`src/rtl/fetch_unit.sv`:
```
// Instruction-fetch and next-PC stage: owns the PC, fetches over a req/ready
// handshake, holds the instruction until execute completes it, then redirects.
module fetch_unit #(
    parameter logic [31:0] RESET_PC = 32'h0000_0000
) (
    input  logic        clk,
    input  logic        reset_n,
    output logic        imem_req,
    output logic [31:0] imem_addr,
    input  logic [31:0] imem_rdata,
    input  logic        imem_ready,
    output logic [31:0] instr,
    output logic [5:0]  opcode,
    output logic        instr_valid,
    output logic [31:0] pc,
    output logic [31:0] pc_plus4,
    input  logic        ex_done,
    input  logic        jump,
    input  logic        jump_reg,
    input  logic        branch,
    input  logic        brchne,
    input  logic        bgtz,
    input  logic        bltz,
    input  logic        blez,
    input  logic        alu_zero,
    input  logic [31:0] rs_val,
    output logic        misaligned,
    output logic [31:0] instr_count
);

    typedef enum logic [1:0] {
        S_RESET,
        S_FETCH,
        S_HOLD
    } state_t;

    state_t      state;
    logic [31:0] next_pc;
    logic [31:0] branch_offset;
    logic        taken;
    logic        rs_zero;
    logic        rs_neg;

    assign pc_plus4  = pc + 32'd4;
    assign opcode    = instr[31:26];
    assign imem_addr = pc;
    assign imem_req  = (state == S_FETCH);

    // Priority jr > j > taken branch > fall-through; lower-priority inputs are
    // never consulted once a higher one is set, so X on them is harmless.
    always_comb begin
        rs_zero       = (rs_val == 32'd0);
        rs_neg        = rs_val[31];
        branch_offset = {{14{instr[15]}}, instr[15:0], 2'b00};
        taken         = (branch & alu_zero)
                      | (brchne & ~alu_zero)
                      | (bgtz & ~rs_neg & ~rs_zero)
                      | (blez & (rs_neg | rs_zero))
                      | (bltz & rs_neg);
        next_pc       = pc_plus4;
        if (jump_reg) begin
            next_pc = {rs_val[31:2], 2'b00};
        end else if (jump) begin
            next_pc = {pc_plus4[31:28], instr[25:0], 2'b00};
        end else if (taken) begin
            next_pc = pc_plus4 + branch_offset;
        end
    end

    always_ff @(posedge clk or negedge reset_n) begin
        if (!reset_n) begin
            state       <= S_RESET;
            pc          <= RESET_PC;
            instr       <= 32'd0;
            instr_valid <= 1'b0;
            misaligned  <= 1'b0;
            instr_count <= 32'd0;
        end else begin
            misaligned <= 1'b0;
            case (state)
                S_RESET: state <= S_FETCH;
                S_FETCH: begin
                    if (imem_ready) begin
                        instr       <= imem_rdata;
                        instr_valid <= 1'b1;
                        state       <= S_HOLD;
                    end
                end
                S_HOLD: begin
                    if (ex_done) begin
                        pc          <= next_pc;
                        instr_valid <= 1'b0;
                        instr_count <= instr_count + 32'd1;
                        misaligned  <= jump_reg & (|rs_val[1:0]);
                        state       <= S_FETCH;
                    end
                end
                default: state <= S_RESET;
            endcase
        end
    end

endmodule

```
`config.mk`:
```
export PLATFORM = asap7
export DESIGN_NAME = fetch_unit
export DESIGN_NICKNAME = d
export VERILOG_FILES = /design/src/rtl/fetch_unit.sv
export SDC_FILE = /design/constraint.sdc
export NUM_CORES = 1
export LEC_CHECK = 0
export BUFFER_PORTS_ARGS = -buffer_cell BUFx2_ASAP7_75t_R
export CAP_MARGIN = 5
export CORE_MARGIN = 1
export CORE_UTILIZATION = 42
export CORNER = TC
export CTS_BUF_LIST = BUFx16f_ASAP7_75t_R
export CTS_CLUSTER_SIZE = 10
export DETAILED_ROUTE_END_ITERATION = 12
export GPL_TIMING_DRIVEN = 0
export HOLD_SLACK_MARGIN = 12.0
export PLACE_DENSITY = 0.79
export SLEW_MARGIN = 40
export SYNTH_ARGS = -nofsm -noshare
export SYNTH_HDL_FRONTEND = slang
export SYNTH_SLANG_ARGS = --single-unit
```
`constraint.sdc`:
```
# times in ps, capacitances in fF
create_clock -name clk -period 540 [get_ports clk]
set_clock_uncertainty 10 [all_clocks]
set_input_delay 54 -clock clk [delete_from_list [all_inputs] [get_ports clk]]
set_output_delay 54 -clock clk [all_outputs]
set_load 1 [all_outputs]
```
Word level (Yosys, flattened, before mapping)
Index checks and enable logic that the tools add are counted.
Word-level totals
  bits in registers: 100
  input bits: 76
  output and inout port bits: 169
  logic and storage cells: 47
Operators by class
  $add $sub $neg: 3
  eq/ne operators: 4
  muxes and demuxes: 11
  bitwise logic cells: 15
  reductions and logical operators: 8
Operators by type and width (count)
  $mux 32: 3
  $add 32x1->32 const B: 1
  $add 32x3->32 const B: 1
  $add 32x32->32: 1
  $logic_not 32->1: 1
  $and 1x1->1: 7
  $pmux 2 s3: 1
  $reduce_and 2->1: 3
  $or 1x1->1: 5
  $mux 1: 4
  $mux 2: 2
  $not 1->1: 3
  $reduce_and 3->1: 1
  $eq 2x1->1 const B: 1
  $eq 2x2->1 const B: 1
  $logic_not 2->1: 1
  $ne 2x1->1 const B: 1
  $ne 2x2->1 const B: 1
  $pmux 1 s2: 1
  $reduce_bool 2->1: 1
  $reduce_or 2->1: 1

Depth between registers and ports, before layout
Gate-level depths: netlist of the first run.
  word-level depth: 9
  mapped depth: 16
  gate-level depth less buffers: 14

Worst setup path before layout of the first run
Ideal clock, no wire load.
  path type: reg-to-reg
  start: register pc[2] (netlist: imem_addr[2])
  end: register pc[19] (netlist: imem_addr[19])
  setup time: 28.2 ps
  arrival time: 590.4 ps
  data required time: 501.8 ps
  setup slack: -88.6 ps
  stages on the path, launching flop included: 15
  cell sequence: DFFASRHQNx1 > BUFx2 > XNOR2x2 > FAx1 > FAx1 > AO211x2 > AO32x1 > AOI211x1 > OR5x1 > AND4x1 > AO211x2 > AND2x2 > OR5x1 > OA211x2 > OAI22x1
On the way
  word-level cells in the longest chain between the ends: 5
Ends and longest elaborated chain
  start: declaration: RTL line 15  | output logic [31:0] pc,
  start signal: assignment: RTL line 91  | pc <= next_pc;
  $add 32x3->32 *: RTL line 44  | assign pc_plus4 = pc + 32'd4;
  $add 32x32->32: RTL line 66  | next_pc = pc_plus4 + branch_offset;
  $mux 32 *: RTL line 65  | end else if (taken) begin
  $mux 32 *: RTL line 63  | end else if (jump) begin
  $mux 32 *: RTL line 61  | if (jump_reg) begin
Every way passes the cells marked *; elsewhere a longest branch is shown, timed or not.
A chain may end at the register's enable or synchronous reset.

Worst setup path after layout of the first run
  start: register pc[2] (netlist: imem_addr[2])
  end: register pc[27] (netlist: imem_addr[27])
Same word-level chain as after synthesis.

==> key figures, run 1 <==
Logic synthesis
  • Post-synth top flop: DFFASRHQNx1
  • Post-synthesis cell count: 1078
  • Count leader, synth: INVx1
  • Yosys cell types: 42
  • Synth cell count leaders: INVx1, DFFASRHQNx1, AO21x1, BUFx2
  • Sequential area share after synthesis: 0.2798
  • Top cells by area, synth: DFFASRHQNx1, XNOR2x2, AO21x1
  • Post-Syn Area: 132.8 um2
  • Top-area cell type share of the netlist area: 0.2798
  • Yosys warnings: 1
  • Area leader, netlist: DFFASRHQNx1
  • Async S/R FF share, synth: 1.000
  • Seq cells post-synth: 98
  • Mapped Avg Cell Area: 0.1232 um2

GRT
  • GR Util M2: 0.2724
  • First-pass GRT wire length: 5963 um
  • Vias in the first global route: 11068
  • Grt M3 use: 0.2455
  • Grt ovf: 0
  • Global Route Usage Sum: 0.1227
  • GRT busiest layer: M2
  • M4 usage: 0.05243
  • Largest net degree at the start of global routing: 45

STA
  • Setup violators final: 12
  • TNS Setup: -276.7 ps
  • Tightest Pin Transition: 110.5 ps
  • Worst hold slack: 14.12 ps
  • RSZ-0062 raised after global routing: true
  • Worst setup slack after layout: -40.85 ps
  • Crit path time final: 580.9 ps
  • Final hold viol count: 0
  • Max Freq: 1.722 GHz
  • Final period util: 1.076
  • Max Slew Vio Count: 0
  • Worst rel slew slack: 0.6547

Clock network
  • CTS sink count: 98
  • Depth of the CTS H-tree: 3
  • Clock Path Buffers: 2
  • CTS tree: built
  • Clk root buf: BUFx16f
  • Worst skew pair latency: 51 ps
  • CTS Buf Count: 9
  • Clk slew on worst S/H paths: 15 ps

Cells and area
  • Share of cells above drive strength 1: 0.4615
  • ANT cells: 0
  • Area growth syn-to-layout: 28.71%
  • # nets final: 1579

Worst setup path
  • Crit end category: flip-flop
  • Critical path required time: 572 ps
  • Slowest cell delay on critical path: 71 ps
  • Slowest cell on crit path: DFFASRHQNx1
  • Setup CP Type: flip-flop to flip-flop
  • Arrival time worst endpoint: 613 ps
  • Critical path's top delay family: compound AO/OA/AOI/OAI gates
  • CP bufs+invs: 3
  • CP Launch Type: flip-flop
  • Crit-path cells: BUFx6f -> BUFx6f -> NAND2x2 -> FAx1 -> FAx1 -> BUFx3 -> AO211x2 -> AO32x1 -> AOI211x1 -> OR5x1 -> AND4x1 -> AO211x2 -> AND4x1 -> OA211x2 -> OR4x1 -> OA211x2
  • CP max FO: 4

Detailed routing
  • Routed len/inst: 2.491 um
  • Via/cell ratio: 7.468
  • DR iter-0 viols: 413
  • Final wirelength: 4075 um
  • Vias after detailed routing: 12217
  • Drt pass-1 iters: 4
  • Remaining DRCs: 0
  • Post-route ant nets: 0

Floorplanning
  • Io pins: 245
  • FP Rows: 65
  • Die Area: 391.3 um2
  • DIE WIDTH: 19.78 um
  • Die Y: 19.78 um
  • Core ar.: 310.8 um2
  • Initial Util: 0.4272

Status
  • Violated checks: setup timing
  • Status: complete, but fails checks

Job
  • Max Cap Viol: 0

Placement
  • Pre-CTS WS: -120.5 ps
  • Routability cong.: 0.6416
  • Port-buffer cells: 238
  • Final HPWL DP: 3188 um

Power
  • Pwr Density: 12520 nW/um2
  • Leakage dissipation: 136.3 nW
  • Total power draw: 0.002140 W
  • Peak VDD IR: 0.003946 V

Hold path
  • HP Class: input port to flip-flop
layout by cell type (no fill, tap or decap), types with 38 or more instances in the layout:
cell | Yosys | layout
AO21x1 | 96 | 96
DFFASRHQNx1 | 98 | 98
NOR2x1 | 67 | 65
TIEHIx1 | 1 | 98
AND2x2 | 42 | 39
OA21x2 | 50 | 50
INVx1 | 134 | 133
BUFx3 | 2 | 54
BUFx2 | 96 | 343
OR3x1 | 65 | 63
OA211x2 | 38 | 38
XNOR2x2 | 67 | 67
NAND2x1 | 43 | 41
path summary, 6_finish.rpt:
| path | cells after the start | from | to | slack (ps) |
|---|---|---|---|---|
| worst min register to register | 2 | instr_count[31] | instr_count[31] | 57 |
| min in group asynchronous | 3 | reset_n | instr[7] | 28 |
| worst max register to register | 16 | imem_addr[2] | imem_addr[27] | -41 |
| worst max-delay path | 16 | imem_addr[2] | imem_addr[27] | -41 |
| worst min-delay path | 2 | imem_rdata[4] | instr[4] | 14 |
| max in group asynchronous | 5 | reset_n | instr_count[1] | 381 |
state kept, by name, indices dropped and copies added, names as in the netlist:
register and count:
instr_count 32, instr_valid 1, imem_addr 30, state 2, instr 32, misaligned 1
worst register-to-register path, stage delays in order (launching register included):
cell,delay [ps]
DFFASRHQNx1,71
BUFx6f,28
BUFx6f,18
NAND2x2,11
FAx1,33
FAx1,31
BUFx3,28
AO211x2,25
AO32x1,35
AOI211x1,35
OR5x1,57
AND4x1,27
AO211x2,30
AND4x1,26
OA211x2,35
OR4x1,36
OA211x2,36
repair_timing:
item / 4_1_cts / 5_1_grt
hold buffers: 12 / 0
setup endpoints to repair: 18 / 19
setup buffers: 35 / 27
gates cloned: 0 / 1
pin swaps: 35 / 42
gates resized for setup: 14 / 9
hold endpoints to repair: 26 / 0
layout make-up:
class,count,area (um2)
fill,1715,139.9
multi-input combinational,741,83.06
sequential,98,37.15
timing repair buffer,311,24.64
buffer,100,7.800
inverter,136,5.992
tie,104,4.549
tap,130,3.791
clock buffer,9,2.887
clock inverter,7,1.050
per-layer routing:
metal	share of wire	wire length, um	vias to the layer above
M2	0.31	1277	6416
M6	0	0	0
M3	0.47	1924	1218
M5	0.037	151	0
M7	0	0	-
M4	0.18	721	171
M1	-	-	4412
cells by family (layout without fill, tap and decap cells):
| group | Yosys count | after routing | synth area share |
|---|---|---|---|
| AOI/OAI and AO/OA | 289 | 289 | 0.2519 |
| other | 2 | 104 | 0.0006588 |
| buffers and inverters | 237 | 563 | 0.1021 |
| and+or+nand+nor | 373 | 373 | 0.2697 |
| adders and majority gates | 4 | 4 | 0.005051 |
| DFF | 98 | 98 | 0.2798 |
| xor gates and xnor gates | 75 | 75 | 0.09091 |
power breakdown:
group | leakage [nW] | internal (W) | switching [W] | total, W
clock network | 5.70 | 0.000124 | 0.000105 | 0.000229
registers | 16.7 | 0.000295 | 0.0000751 | 0.000370
logic | 114 | 0.000786 | 0.000755 | 0.00154
through the flow:
| step | utilization | instances | area [um2] |
|---|---|---|---|
| after floorplan | - | 1180 | 137.4 |
| after global placement | 0.5101 | 1548 | 158.6 |
| after detailed placement | 0.5130 | 1550 | 159.5 |
| after CTS | 0.5418 | 1613 | 168.4 |
| after global routing | 0.5499 | 1636 | 170.9 |
| final | 0.5499 | 1636 | 170.9 |
Note: power is estimated with default switching activity, not from simulation.
==> run 2, diff against run 1 <==
CORE_UTILIZATION = 40   (was 42)
PLACE_DENSITY = 0.77   (was 0.79)
==> run 2 against run 1 <==
Compared with the run above: the flow still finishes with violations (setup timing); first-iteration DRC count decreased by 25%; via count grew 0.42%; highest routed layer is now M7; combinational power barely moved; critical path depth stayed put; worst setup slack got worse by 1.2 ps; non-clock buffer count is 3 higher; sequential power about the same; clock power is 5% lower; cell count rose by 0.37%.
==> key figures, run 2 (synthesis gave the netlist of run 1 again) <==
Floorplanning
  • FP Rows: 67 (+3.1%)
  • DIE WIDTH: 20.22 um (+2.2%)
  • Die Area: 408.8 um2 (+4.5%)
  • Die Y: 20.22 um (+2.2%)
  • Initial Util: 0.4046 (-0.02262)
  • Core ar.: 328.2 um2 (+5.6%)
  • Io pins: 245 (unchanged)

STA
  • Tightest Pin Transition: 134.5 ps (+23.98 ps)
  • Worst rel slew slack: 0.5798 (-0.07495)
  • Worst hold slack: 14.09 ps (-0.02960 ps)
  • Max Freq: 1.718 GHz (-0.21%)
  • RSZ-0062 raised after global routing: true
  • Max Slew Vio Count: 0 (unchanged)
  • Worst setup slack after layout: -42.08 ps (-1.232 ps)
  • Final hold viol count: 0 (unchanged)
  • Final period util: 1.078 (+0.002281)
  • Crit path time final: 582.1 ps (+1.232 ps)
  • TNS Setup: -341.1 ps (-64.43 ps)
  • Setup violators final: 14 (+2)

Detailed routing
  • Final wirelength: 4122 um (+1.2%)
  • DR iter-0 viols: 311 (-25%)
  • Via/cell ratio: 7.471 (about the same)
  • Drt pass-1 iters: 6 (+2)
  • Post-route ant nets: 0 (unchanged)
  • Vias after detailed routing: 12268 (+0.42%)
  • Routed len/inst: 2.510 um (+0.78%)
  • Remaining DRCs: 0 (unchanged)

Power
  • Leakage dissipation: 135.9 nW (-0.29%)
  • Peak VDD IR: 0.004058 V (+2.8%)
  • Pwr Density: 12490 nW/um2 (-0.25%)

Hold path
  • HP Class: input port to flip-flop
  • Hold path start: imem_rdata[11]

Clock network
  • CTS Buf Count: 9 (unchanged)
  • Clock Path Buffers: 2 (unchanged)
  • CTS sink count: 98 (unchanged)
  • Clk root buf: BUFx16f
  • Clk slew on worst S/H paths: 14 ps (about the same)
  • CTS tree: built
  • Worst skew pair latency: 51 ps (about the same)
  • Depth of the CTS H-tree: 3 (unchanged)

Cells and area
  • ANT cells: 0 (unchanged)
  • Finished Cell Area: 171.4 um2 (+0.26%)
  • Number of fill cells: 1713 (-0.12%)
  • Area growth syn-to-layout: 29.05%
  • Most frequent cells in the layout: BUFx2, INVx1, DFFASRHQNx1, TIEHIx1, AO21x1
  • # nets final: 1582 (+0.19%)
  • Commonest non-fill, non-tap cell in the layout: BUFx2
  • Share of cells above drive strength 1: 0.4629 (+0.001377)

Worst setup path
  • Critical path required time: 572 ps (about the same)
  • CP max FO: 4 (unchanged)
  • Worst Setup EP: imem_addr[27]
  • R2R depth: 16 (unchanged)
  • Arrival time worst endpoint: 614 ps (about the same)
  • R2r setup slk: -42 ps (about the same)
  • CP Launch Type: flip-flop
  • Setup CP Type: flip-flop to flip-flop
  • CP Launch Point: imem_addr[2]
  • Crit end category: flip-flop
  • RR Endpoint: imem_addr[27]
  • Reg2reg start: imem_addr[2]

Job
  • Max Cap Viol: 0 (unchanged)

Status
  • Status: complete, but fails checks
  • Violated checks: setup timing

Placement
  • Port-buffer cells: 238 (unchanged)
  • Final HPWL DP: 3224 um (+1.1%)
  • Pre-CTS WS: -124.7 ps (-4.196 ps)
  • DP Area: 159.6 um2 (about the same)
  • Routability cong.: 0.6423 (+0.11%)

GRT
  • Largest net degree at the start of global routing: 46 (+2.2%)
  • Grt ovf: 0 (unchanged)
  • Vias in the first global route: 10978 (-0.81%)
  • Global Route Usage Sum: 0.1178 (-0.004959)
  • First-pass GRT wire length: 5986 um (+0.39%)
==> run 2: cell count changes in the layout (fill, tap and decap cells not counted), moves of 3 or more <==
cell	change
BUFx3	+5
BUFx6f	-3
CKINVDCx5p33	+3
INVx8	-3
==> run 2: final cells by class <==
| cell class | count | area (um2) | share of cell area |
|---|---|---|---|
| multi-input combinational | 741 | 83.08 | 0.4848 |
| buffer | 100 | 7.815 | 0.04560 |
| timing repair buffer | 314 | 24.74 | 0.1444 |
| clock buffer | 9 | 2.887 | 0.01685 |
| inverter | 136 | 6.036 | 0.03522 |
| clock inverter | 6 | 1.210 | 0.007061 |
| sequential | 98 | 37.15 | 0.2168 |
| tap | 134 | 3.907 | 0.02280 |
| tie | 104 | 4.549 | 0.02654 |
==> run 2: power breakdown <==
group | internal (W) | leakage (nW) | total, W | switching, W
combinational | 0.000786 | 114 | 0.00155 | 0.000767
sequential | 0.000295 | 16.7 | 0.000369 | 0.0000741
clock | 0.000121 | 5.31 | 0.000217 | 0.0000964
total | 0.00120 | 136 | 0.00214 | 0.000938
==> run 2: metrics by stage <==
step / utilization / power, W / cells
6_report: 0.5221 / 0.002140 / 1642
5_1_grt: 0.5221 / 0.002209 / 1642
4_1_cts: 0.5127 / 0.002081 / 1614
3_5_place_dp: 0.4862 / 0.001795 / 1554
3_3_place_gp: 0.4834 / 0.001780 / 1552
2_1_floorplan: - / 0.001475 / 1180
==> run 2: how the worst min path moves through the flow <==
stage | endpoint | slack (ps) | cells after the start
6_report | instr[11] | 14 | 2
5_1_grt | instr[6] | 13 | 2
4_1_cts | instr[23] | 12 | 2
3_5_place_dp | imem_addr[8] | 49 | 1
3_3_place_gp | instr_count[31] | 56 | 2
2_1_floorplan | imem_addr[10] | 23 | 0
==> run 2: what timing repair did <==
action | 4_1_cts | 5_1_grt
hold buffers | 13 | 0
endpoints found under the setup margin | 19 | 21
setup buffers | 33 | 29
hold endpoints to repair | 25 | 0
pin swaps | 44 | 35
resized for setup | 12 | 13
gates cloned | 0 | 1
==> run 2: metal layers <==
metal	GRT usage	up-vias	routed length [um]
M1	-	4417	-
M3	0.2377	1175	1964
M5	0.02853	2	159
M4	0.05133	190	710
M2	0.2560	6482	1283
M6	0	2	0
M7	0.001105	-	4
==> run 2: critical path, cell delays in order (launching register included) <==
cell and delay [ps]:
DFFASRHQNx1 71, BUFx6f 28, BUFx3 21, NAND2x2 13, FAx1 32, FAx1 31, BUFx3 27, AO211x2 23
AO32x1 37, AOI211x1 32, OR5x1 58, AND4x1 25, AO211x2 29, AND4x1 24, OA211x2 35, OR4x1 37
OA211x2 36
==> run 3, diff against run 2 <==
CORE_UTILIZATION = 51   (was 40)
PLACE_DENSITY = 0.91   (was 0.77)
==> run 3 against run 2 <==
Compared with the run above: the flow still finishes with violations (setup timing); worst hold slack better by 0.084 ps; final area down 0.78%; global-route usage up 2.6 points; routed wire length down 1.1%; die area down 20%; sequential cell count unchanged; non-clock buffer count down 9; sequential share of layout area up 0.17 points; clock-buffer cell count unchanged; highest routed layer is now M6; cell count down 1.5%; critical path depth down 2; critical path type unchanged; combinational power about the same.
==> key figures, run 3 (synthesis gave the netlist of run 1 again) <==
Placement
  • Port-buffer cells: 238 (unchanged)
  • Routability cong.: 0.6471 (+0.75%)
  • Final HPWL DP: 3090 um (-4.2%)

Clock network
  • Clk slew on worst S/H paths: 14 ps (about the same)
  • Worst skew pair latency: 51 ps (about the same)
  • CTS tree: built
  • CTS Buf Count: 9 (unchanged)
  • Clock Path Buffers: 2 (unchanged)
  • Depth of the CTS H-tree: 3 (unchanged)
  • CTS sink count: 98 (unchanged)
  • Clk root buf: BUFx16f

Power
  • Sw frac: 0.4424 (+0.004334)
  • Switching pwr: 0.0009527 W (+1.6%)
  • Combinational power share: 0.721 (-0.005)
  • Pwr Density: 12670 nW/um2 (+1.4%)
  • Clock Power Share: 0.109 (+0.007)
  • Flop pwr share: 0.170 (-0.003)
  • Total power draw: 0.002154 W (+0.62%)
  • Peak VDD IR: 0.005257 V (+30%)
  • Leakage dissipation: 135.2 nW (-0.52%)
  • Pint: 0.001201 W (-0.15%)

Cells and area
  • Most frequent cells in the layout: BUFx2, INVx1, DFFASRHQNx1, TIEHIx1, AO21x1
  • # nets final: 1573 (-0.57%)
  • Share of cells above drive strength 1: 0.4573 (-0.005531)
  • Number of fill cells: 1216 (-29%)
  • Register area: 37.15 um2 (unchanged)
  • Footprint of the multi-input gates: 82.90 um2 (-0.21%)
  • Commonest non-fill, non-tap cell in the layout: BUFx2
  • ANT cells: 0 (unchanged)
  • Post-route core utilization: 0.6633 (+0.1412)
  • Area growth syn-to-layout: 28.04%

STA
  • Max Freq: 1.704 GHz (-0.79%)
  • Crit path time final: 586.7 ps (+4.644 ps)
  • Worst setup slack after layout: -46.73 ps (-4.644 ps)
  • Final period util: 1.087 (+0.008599)
  • Setup violators final: 13 (-1)
  • Tightest Pin Transition: 106.1 ps (-28.33 ps)
  • TNS Setup: -333.5 ps (+7.676 ps)
  • Max Slew Vio Count: 0 (unchanged)
  • Worst rel slew slack: 0.6683 (+0.08854)
  • RSZ-0062 raised after global routing: true
  • Final hold viol count: 0 (unchanged)

Detailed routing
  • Post-route ant nets: 0 (unchanged)
  • DR iter-0 viols: 378 (+22%)
  • Vias after detailed routing: 12570 (+2.5%)
  • Routed len/inst: 2.519 um (+0.35%)
  • Drt pass-1 iters: 4 (-2)
  • Via/cell ratio: 7.769 (+4.0%)
  • Remaining DRCs: 0 (unchanged)
  • M4 wire length: 799 um (+13%)
  • WL M3: 1941 um (-1.2%)
  • M2 WL: 1088 um (-15%)
  • Final wirelength: 4076 um (-1.1%)

Status
  • Status: complete, but fails checks
  • Violated checks: setup timing

Floorplanning
  • DIE WIDTH: 18.14 um (-10%)
  • Die Area: 328.9 um2 (-20%)
  • Io pins: 245 (unchanged)
  • FP Rows: 59 (-12%)
  • Initial Util: 0.5180 (+0.1134)
  • Die Y: 18.14 um (-10%)
  • Core ar.: 256.3 um2 (-22%)

GRT
  • Grt M3 use: 0.2940 (+0.05629)
  • GR Util M2: 0.3107 (+0.05471)
  • Largest net degree at the start of global routing: 34 (-26%)
  • Grt ovf: 0 (unchanged)
  • GRT busiest layer: M2
  • M4 usage: 0.05880 (+0.007474)
  • First-pass GRT wire length: 5940 um (-0.77%)
  • Vias in the first global route: 11347 (+3.4%)
  • Global Route Usage Sum: 0.1435 (+0.02567)

Hold path
  • HP Class: input port to flip-flop

Worst setup path
  • Crit-path cells: BUFx6f -> XNOR2x2 -> FAx1 -> FAx1 -> AO211x2 -> AO32x1 -> AOI211x1 -> OR5x1 -> NAND2x1 -> OA211x2 -> OA211x2 -> XNOR2x1 -> OA21x2 -> OA31x2
  • Critical path required time: 562 ps (-11 ps)
  • Crit end category: flip-flop
  • CP Launch Type: flip-flop
  • CP max FO: 4 (unchanged)
  • Arrival time worst endpoint: 608 ps (-6 ps)
  • Slowest cell delay on critical path: 71 ps (about the same)
  • Setup CP Type: flip-flop to flip-flop
  • Slowest cell on crit path: DFFASRHQNx1

Job
  • Max Cap Viol: 0 (unchanged)
==> run 3: cell count changes in the layout (fill, tap and decap cells not counted), sizes merged <==
cell     before  now
INV         139  141
CKINVDC       3    2
BUF         423  414
==> run 3: repair_timing <==
item | 4_1_cts | 5_1_grt
pin swaps | 34 | 33
hold buffers | 8 | 1
endpoints found under the setup margin | 18 | 18
cloned | 0 | 3
endpoints found under the hold margin | 20 | 1
resized for setup | 12 | 12
setup buffers | 27 | 28
==> run 3: final timing paths <==
check                                start              end  depth (start not counted)  slack (ps)
max                           imem_addr[2]    imem_addr[29]                         14         -47
min                         imem_rdata[27]        instr[27]                          2          14
max reg2reg                   imem_addr[2]    imem_addr[29]                         14         -47
min reg2reg                instr_count[31]  instr_count[31]                          2          57
max in group asynchronous          reset_n         state[1]                          5         400
min in group asynchronous          reset_n     imem_addr[6]                          3          29
==> run 3: critical path, delay by kind of cell (launching register included) <==
| family | cells | cell delay (ps) |
|---|---|---|
| adders and majority gates | 2 | 78 |
| buffers and inverters | 1 | 28 |
| and+or+nand+nor | 2 | 87 |
| xor gates and xnor gates | 2 | 59 |
| AOI/OAI and AO/OA | 7 | 232 |
| DFF | 1 | 71 |
==> run 3: power groups by stage <==
stage | combinational (W) | sequential (W) | clock (W)
6_report | 0.00155 | 0.000366 | 0.000234
5_1_grt | 0.00160 | 0.000370 | 0.000241
4_1_cts | 0.00148 | 0.000369 | 0.000234
3_5_place_dp | 0.00141 | 0.000374 | 0
3_3_place_gp | 0.00139 | 0.000373 | 0
2_1_floorplan | 0.00111 | 0.000363 | 0
==> run 3: layout make-up <==
class,instances,share of cell area
clock inverter,7,0.007717
tap,118,0.02024
buffer,100,0.04596
tie,104,0.02675
multi-input combinational,741,0.4876
timing repair buffer,305,0.1409
inverter,136,0.03541
sequential,98,0.2185
clock buffer,9,0.01698
==> run 3: stage by stage <==
stage	worst slack (ps)	area, um2	hold WS, ps	std cells
2_1_floorplan	-71.32	137.4	22.84	1180
3_3_place_gp	-115.3	158.2	55.70	1536
3_5_place_dp	-120.6	159.2	48.96	1539
4_1_cts	-35.29	167.1	12.07	1590
5_1_grt	-58.18	170.0	12.05	1618
6_report	-46.73	170.0	14.17	1618
==> run 3: layer usage <==
layer,vias to the layer above,share of wire
M5,10,0.058
M6,0,0.0022
M4,248,0.20
M3,1464,0.48
M2,6448,0.27
M7,-,0
M1,4400,-
